<file path="src/rtl/umi_rr_merge.sv">
// N-input round-robin merge of UMI streams onto a single registered UMI output.
// A rotating priority pointer gives fairness; the output register isolates downstream backpressure.
module umi_rr_merge #(
    parameter int N  = 2,
    parameter int DW = 256,
    parameter int AW = 64,
    parameter int CW = 32
) (
    input  logic            clk,
    input  logic            rst,
    input  logic [N-1:0]    umi_in_valid,
    input  logic [N*CW-1:0] umi_in_cmd,
    input  logic [N*AW-1:0] umi_in_dstaddr,
    input  logic [N*AW-1:0] umi_in_srcaddr,
    input  logic [N*DW-1:0] umi_in_data,
    output logic [N-1:0]    umi_in_ready,
    output logic            umi_out_valid,
    output logic [CW-1:0]   umi_out_cmd,
    output logic [AW-1:0]   umi_out_dstaddr,
    output logic [AW-1:0]   umi_out_srcaddr,
    output logic [DW-1:0]   umi_out_data,
    input  logic            umi_out_ready
);
    localparam int PW = (N > 1) ? $clog2(N) : 1;

    logic [PW-1:0] r_ptr;
    logic          r_out_valid;
    logic [CW-1:0] r_cmd;
    logic [AW-1:0] r_dstaddr;
    logic [AW-1:0] r_srcaddr;
    logic [DW-1:0] r_data;

    logic [PW-1:0] w_winner;
    logic [PW-1:0] w_ptr_next;
    logic          w_any;
    logic          w_load;
    logic          w_accept;

    // Handshake: a beat moves on any port when valid && ready are both high at the
    // rising clk edge; inputs hold their fields until accepted, valid never waits on ready.
    assign w_load   = !r_out_valid || umi_out_ready;
    assign w_accept = !rst && w_load && w_any;

    // Scan from ptr upward with wrap; iterating downward lets the nearest valid port win.
    always_comb begin
        logic [PW-1:0] cand;
        cand     = '0;
        w_any    = 1'b0;
        w_winner = '0;
        for (int k = N - 1; k >= 0; k--) begin
            cand = PW'((int'(r_ptr) + k) % N);
            if (umi_in_valid[cand]) begin
                w_any    = 1'b1;
                w_winner = cand;
            end
        end
    end

    always_comb begin
        umi_in_ready = '0;
        for (int i = 0; i < N; i++) begin
            if (w_accept && (w_winner == PW'(i))) begin
                umi_in_ready[i] = 1'b1;
            end
        end
    end

    assign w_ptr_next = (int'(w_winner) == N - 1) ? '0 : w_winner + PW'(1);

    always_ff @(posedge clk) begin
        if (rst) begin
            r_ptr       <= '0;
            r_out_valid <= 1'b0;
            r_cmd       <= '0;
            r_dstaddr   <= '0;
            r_srcaddr   <= '0;
            r_data      <= '0;
        end else begin
            if (w_load) begin
                r_out_valid <= w_any;
                if (w_any) begin
                    r_cmd     <= umi_in_cmd[w_winner*CW +: CW];
                    r_dstaddr <= umi_in_dstaddr[w_winner*AW +: AW];
                    r_srcaddr <= umi_in_srcaddr[w_winner*AW +: AW];
                    r_data    <= umi_in_data[w_winner*DW +: DW];
                end
            end
            if (w_accept) begin
                r_ptr <= w_ptr_next;
            end
        end
    end

    assign umi_out_valid   = r_out_valid;
    assign umi_out_cmd     = r_cmd;
    assign umi_out_dstaddr = r_dstaddr;
    assign umi_out_srcaddr = r_srcaddr;
    assign umi_out_data    = r_data;

endmodule

</file>
<file path="config.mk">
export PLATFORM = asap7
export DESIGN_NAME = umi_rr_merge
export DESIGN_NICKNAME = d
export VERILOG_FILES = /design/src/rtl/umi_rr_merge.sv
export SDC_FILE = /design/constraint.sdc
export NUM_CORES = 1
export LEC_CHECK = 0
export ABC_AREA = 0
export BUFFER_PORTS_ARGS = -buffer_cell BUFx3_ASAP7_75t_R
export CORE_AREA = 0.5 0.5 42.9 43.1
export CORNER = WC
export CTS_CLUSTER_SIZE = 25
export DETAILED_ROUTE_END_ITERATION = 10
export DIE_AREA = 0 0 43.4 43.6
export MAX_ROUTING_LAYER = M5
export PLACE_DENSITY = 0.44
export SLEW_MARGIN = 20
export SYNTH_ARGS = -nofsm -noshare
export SYNTH_HDL_FRONTEND = slang
export SYNTH_SLANG_ARGS = --single-unit
</file>
<file path="constraint.sdc">
# times in ps, capacitances in fF
create_clock -name clk -period 460 [get_ports clk]
set_clock_uncertainty 20 [all_clocks]
set_input_delay 23 -clock clk [delete_from_list [all_inputs] [get_ports clk]]
set_output_delay 23 -clock clk [all_outputs]
set_load 2 [all_outputs]
</file>
==> flow_metrics.tcl, run 1 <==
set metrics [dict create \
    start_util_pct 20.4 \
    routed_wl_um 17200 \
    hold_slack_ps -56.7 \
    path_buf_inv 3 \
    leakage_nw 8950 \
    synth_area_um2 367 \
    r2r_cells 6 \
    die_area_um2 1890 \
    cts_buffers 30 \
    top_usage_layer "M2" \
    grt_pass1_vias 36300 \
    clk_latency_ps 156 \
    final_area_um2 646 \
    die_y_um 43.6 \
    grt_pass1_wl_um 23200 \
    final-setup-viol-count 0 \
    grt_setup_unrepaired "true" \
    antenna_left 0 \
    fmaxAchievable_ghz 2.19 \
    critical-path-slowest-cell "DFFHQNx1" \
    layout-drive-gt1-share_pct 80.6 \
    synthArstFlopShare_pct 0 \
    synthesis.nets 4090 \
    clock_sinks 418 \
    die_w_um 43.4 \
    synthCells 3253 \
    clockBufferDepth 3 \
    worstMarginPinSlew_ps 214 \
    final_nets 7312 \
    gp_congestion 0.633 \
    avgSynthCellArea_um2 0.113 \
    initialDrtViolationCount 439 \
    fin_cells 6892 \
    crit_path_end_kind "flop" \
    final_common_cell "BUFx2" \
    area_delta_synth_final_pct 76.1 \
    ioPinCount 1256 \
    m3_usage_pct 19.1 \
    ys_seq_elements 418 \
    route.detailed.drc 0 \
    crit_chain "BUFx2, AND2x2, BUFx6f, BUFx6f, OA21x2, OA21x2" \
    finalCriticalPeriod_ps 457 \
    path_class "reg2reg" \
    maxCapViolations 0 \
    r2r_slack_ps 3 \
    htree_levels 1 \
    failed_checks "hold timing" \
    final_core_util_pct 36.0 \
    path_delay_family "buffers and inverters" \
    gr-usage-all-layers_pct 13.1 \
    dp_hpwl_um 12500 \
    ys_warn_count 1 \
    firstDrtPassIters 4 \
    grt_use_m4_pct 4.42 \
    grt_use_m2_pct 22.0 \
    slew-limit-headroom_pct 33.0 \
    grt_max_degree 77 \
    root_buffer "BUFx8" \
    avgRoutedWirePerCell_um 2.50 \
    core_area_um2 1790 \
    required_ps 574 \
    status "complete, but fails checks" \
    hold_viol 414 \
    power_density_nw_per_um2 4600 \
    cp.depth 6 \
    cp_max_fo 58 \
    min-delay-path-class "in2reg" \
    crit_arrival_ps 571 \
    clk_pin_slew_ps 26 \
    cp-start-kind "flop" \
    vdd.ir_drop.worst_mv 3.20 \
    post-route-period-util_pct 99.4 \
    vias 43800 \
    cts_tree "built" \
    synthDistinctLibCells 19 \
    final_cell_mix "BUFx2 (2168), BUFx3 (1291), OA21x2 (1248)" \
    antenna_cells 0 \
    portBuffers 1255 \
    place_area_um2 477 \
    ys.flop_type "DFFHQNx1" \
    slew_viol_final 0 \
    ys_seq_area_share_pct 33.2 \
    max_stage_delay_ps 93 \
    num_rows 157 \
    grt_overflow_total 0 \
    whs_path_depth 4 \
    via_per_inst 6.35 \
    dp_cells 4721 \
    total_power_mw 2.97 \
]
## area by class of cell
cell class / instances / area (µm²)
Timing Repair Buffer: 3514 / 279
Sequential cell: 418 / 122
Inverter: 419 / 18.4
Clock inverter: 10 / 1.36
Multi-Input combinational cell: 2092 / 201
Clock buffer: 46 / 12.0
Tap cell: 393 / 11.5
Fill cell: 9314 / 1150
## flip-flops by register name, summed over array words and instances (netlist names)
name and cells:
umi_out_valid 1, umi_out_dstaddr 64, r_ptr 1, umi_out_cmd 32, umi_out_data 256, umi_out_srcaddr 64
## report_power, final
| group | switching [mW] | internal, mW |
|---|---|---|
| clock | 0.360 | 0.438 |
| sequential | 0.0216 | 0.953 |
| combinational | 0.476 | 0.716 |
| total | 0.858 | 2.11 |
## path summary, 6_finish.rpt
check                     from                  end
max                      r_ptr  umi_out_dstaddr[58]
min           umi_in_data[501]    umi_out_data[245]
max reg2reg              r_ptr  umi_out_dstaddr[58]
min reg2reg  umi_out_data[176]    umi_out_data[176]
## cells in the mapped netlist, types with 2 or more instances
cell | n | share of area [%]
BUFx6f | 2 | 0.079
BUFx3 | 26 | 0.62
AO21x1 | 417 | 9.9
AND2x2 | 418 | 10
DFFHQNx1 | 418 | 33
OA21x2 | 1248 | 35
INVx1 | 418 | 5.0
BUFx2 | 274 | 5.4
BUFx4f | 21 | 0.67
NAND2x1 | 2 | 0.048
## metal layers
layer | wire length [µm] | vias to the layer above
M2 | 6410 | 23000
M1 | - | 17200
M7 | 0 | -
M3 | 7830 | 2783
M5 | 1090 | 0
M4 | 1900 | 816
M6 | 0 | 0
## stage by stage
stage / TNS (ps) / setup slack, ps
finish: 0 / 2.76
global route: -45.8 / -18.4
CTS: -37.5 / -14.0
detailed placement: 0 / 36.8
global placement: 0 / 44.5
floorplan: 0 / 86.3
## worst register-to-register path: cells and delay by family, from the launching register on
| kind | cells | stage delay [ps] |
|---|---|---|
| AOI/OAI and AO/OA | 2 | 155 |
| buffers and inverters | 3 | 130 |
| DFF | 1 | 93 |
| and+or+nand+nor | 1 | 37 |
## kinds of logic after synthesis
logic type             synth area share (%)
AND/OR/NAND/NOR                        10.1
flip-flops                             33.2
buffers and inverters                  11.9
AO/OA/AOI/OAI                          44.8
## timing repair
action,4_1_cts,5_1_grt
hold buffers,957,1150
resized for setup,11,9
setup buffers,5,1
endpoints found under the hold margin,418,416
cloned,2,1
setup endpoints to repair,2,97
pin swaps,2,2
Note: power is estimated with default switching activity, not from simulation.
==> run 2: changes to the inputs <==
==> constraint.sdc (replaced) <==
# times in ps, capacitances in fF
create_clock -name clk -period 520 [get_ports clk]
set_clock_uncertainty 20 [all_clocks]
set_input_delay 26 -clock clk [delete_from_list [all_inputs] [get_ports clk]]
set_output_delay 26 -clock clk [all_outputs]
set_load 2 [all_outputs]
==> run 2 against run 1 <==
  * The flow still finishes with violations (hold timing)
  * Power decreased by 12%
  * Largest cell class unchanged
  * Sequential power decreased by 11%
  * Flip-flop and latch count unchanged
  * Clock power decreased by 16%
  * Count of clock-buffer cells in the layout increased by 3
  * Final area decreased by 0.90%
  * Critical endpoint is now umi_in_ready[1]
==> flow_metrics.tcl, run 2 (synthesis gave the netlist of run 1 again) <==
set metrics [dict create \
    status "complete, but fails checks" \
    failed_checks "hold timing" \
    via_per_inst 6.36 \
    seqCellArea_um2 122 \
    slew_viol_final 0 \
    vdd.ir_drop.worst_mv 2.61 \
    worstMarginPinSlew_ps 237 \
    cts_tree "built" \
    gp_congestion 0.645 \
    final_nets 7280 \
    root_buffer "BUFx8" \
    leakage_nw 8980 \
    final-setup-viol-count 0 \
    grt_pass1_wl_um 23300 \
    grt_max_degree 73 \
    initialDrtViolationCount 383 \
    num_rows 157 \
    htree_levels 1 \
    finalCriticalPeriod_ps 506 \
    start_util_pct 20.4 \
    dp_hpwl_um 12500 \
    die_w_um 43.4 \
    min-delay-path-class "in2reg" \
    cts_buffers 29 \
    clockBufferDepth 3 \
    post-route-period-util_pct 97.4 \
    final_common_cell "BUFx2" \
    dp_cells 4706 \
    final_cell_mix "BUFx2 (2167), BUFx3 (1294), OA21x2 (1248)" \
    portBuffers 1255 \
    grt_pass1_vias 36300 \
    clock_sinks 418 \
    grt_overflow_total 0 \
    slew-limit-headroom_pct 25.9 \
    cp_max_fo 43 \
    area_delta_synth_final_pct 74.5 \
    multi_input_area_um2 201 \
    antenna_cells 0 \
    cp-start-kind "flop" \
    path_class "reg2out" \
    vias 43600 \
    required_ps 474 \
    ioPinCount 1256 \
    route.detailed.drc 0 \
    routed_wl_um 17400 \
    firstDrtPassIters 4 \
    final_core_util_pct 35.7 \
    largest_reg_flops 256 \
    fmaxAchievable_ghz 1.98 \
    power_density_nw_per_um2 4100 \
    maxCapViolations 0 \
    num-fill-cells 9560 \
    die_y_um 43.6 \
    crit_path_end_kind "output pin" \
    clk_pin_slew_ps 24 \
    hold_slack_ps -63.8 \
    clk_latency_ps 153 \
    die_area_um2 1890 \
    crit_arrival_ps 460 \
    fin_cells 6857 \
    hold_viol 256 \
    layout-drive-gt1-share_pct 80.5 \
    avgRoutedWirePerCell_um 2.53 \
    core_area_um2 1790 \
    antenna_left 0 \
    gr-usage-all-layers_pct 13.2 \
]
run 2: cell count changes in the layout (fill, tap and decap cells not counted), sizes merged:
cell / previous run / this run
BUF: 3560 / 3532
INV: 427 / 421
CKINVDC: 2 / 1
run 2: critical path, cell delays in order, from the launching register on:
cell and delay [ps]:
DFFHQNx1 96, OA22x2 54, BUFx8 60, AND4x1 46, BUFx3 30
run 2: through the flow:
step	setup TNS (ps)	total power [mW]	setup WS, ps	hold slack (ps)	area (µm²)
finish	0	2.63	13.7	-63.8	640
CTS	0	2.50	1.17	-106	557
global route	-0.0389	2.72	-0.0389	-81.2	640
detailed placement	0	1.72	80.0	68.8	475
global placement	0	1.73	84.0	68.7	475
floorplan	0	1.42	146	44.4	367
run 2: final timing paths:
check | startpoint | endpoint | slack, ps | cells past startpoint
worst min-delay path | umi_in_data[492] | umi_out_data[236] | -64 | 4
worst min register to register | umi_out_data[8] | umi_out_data[8] | 105 | 3
worst max-delay path | umi_out_valid | umi_in_ready[1] | 14 | 4
worst max register to register | r_ptr | umi_out_data[79] | 18 | 8
run 2: layout make-up:
cell class              instances  share of cell area, %
well taps                     393                   1.79
clock inverters                 3                 0.0843
inverters                     419                   2.88
flip-flops and latches        418                   19.0
clock buffers                  49                   1.79
multi-input cells            2092                   31.5
repair buffers               3483                   43.0
run 2: timing repair:
action	CTS	global route
hold buffers	954	1144
setup buffers	0	2
cloned	0	0
hold endpoints to repair	418	418
endpoints found under the setup margin	2	2
resized for setup	0	2
run 2: metal layers:
layer,global-route usage (%),vias to the layer above,wire (µm)
M5,4.43,0,1210
M1,-,17100,-
M4,4.85,816,2020
M3,18.9,2648,7840
M6,-,0,0
M7,-,-,0
M2,22.0,23000,6290
run 2: power by group:
group	switching (mW)	internal, mW
logic	0.428	0.659
clock network	0.308	0.361
registers	0.0189	0.843
total	0.754	1.86
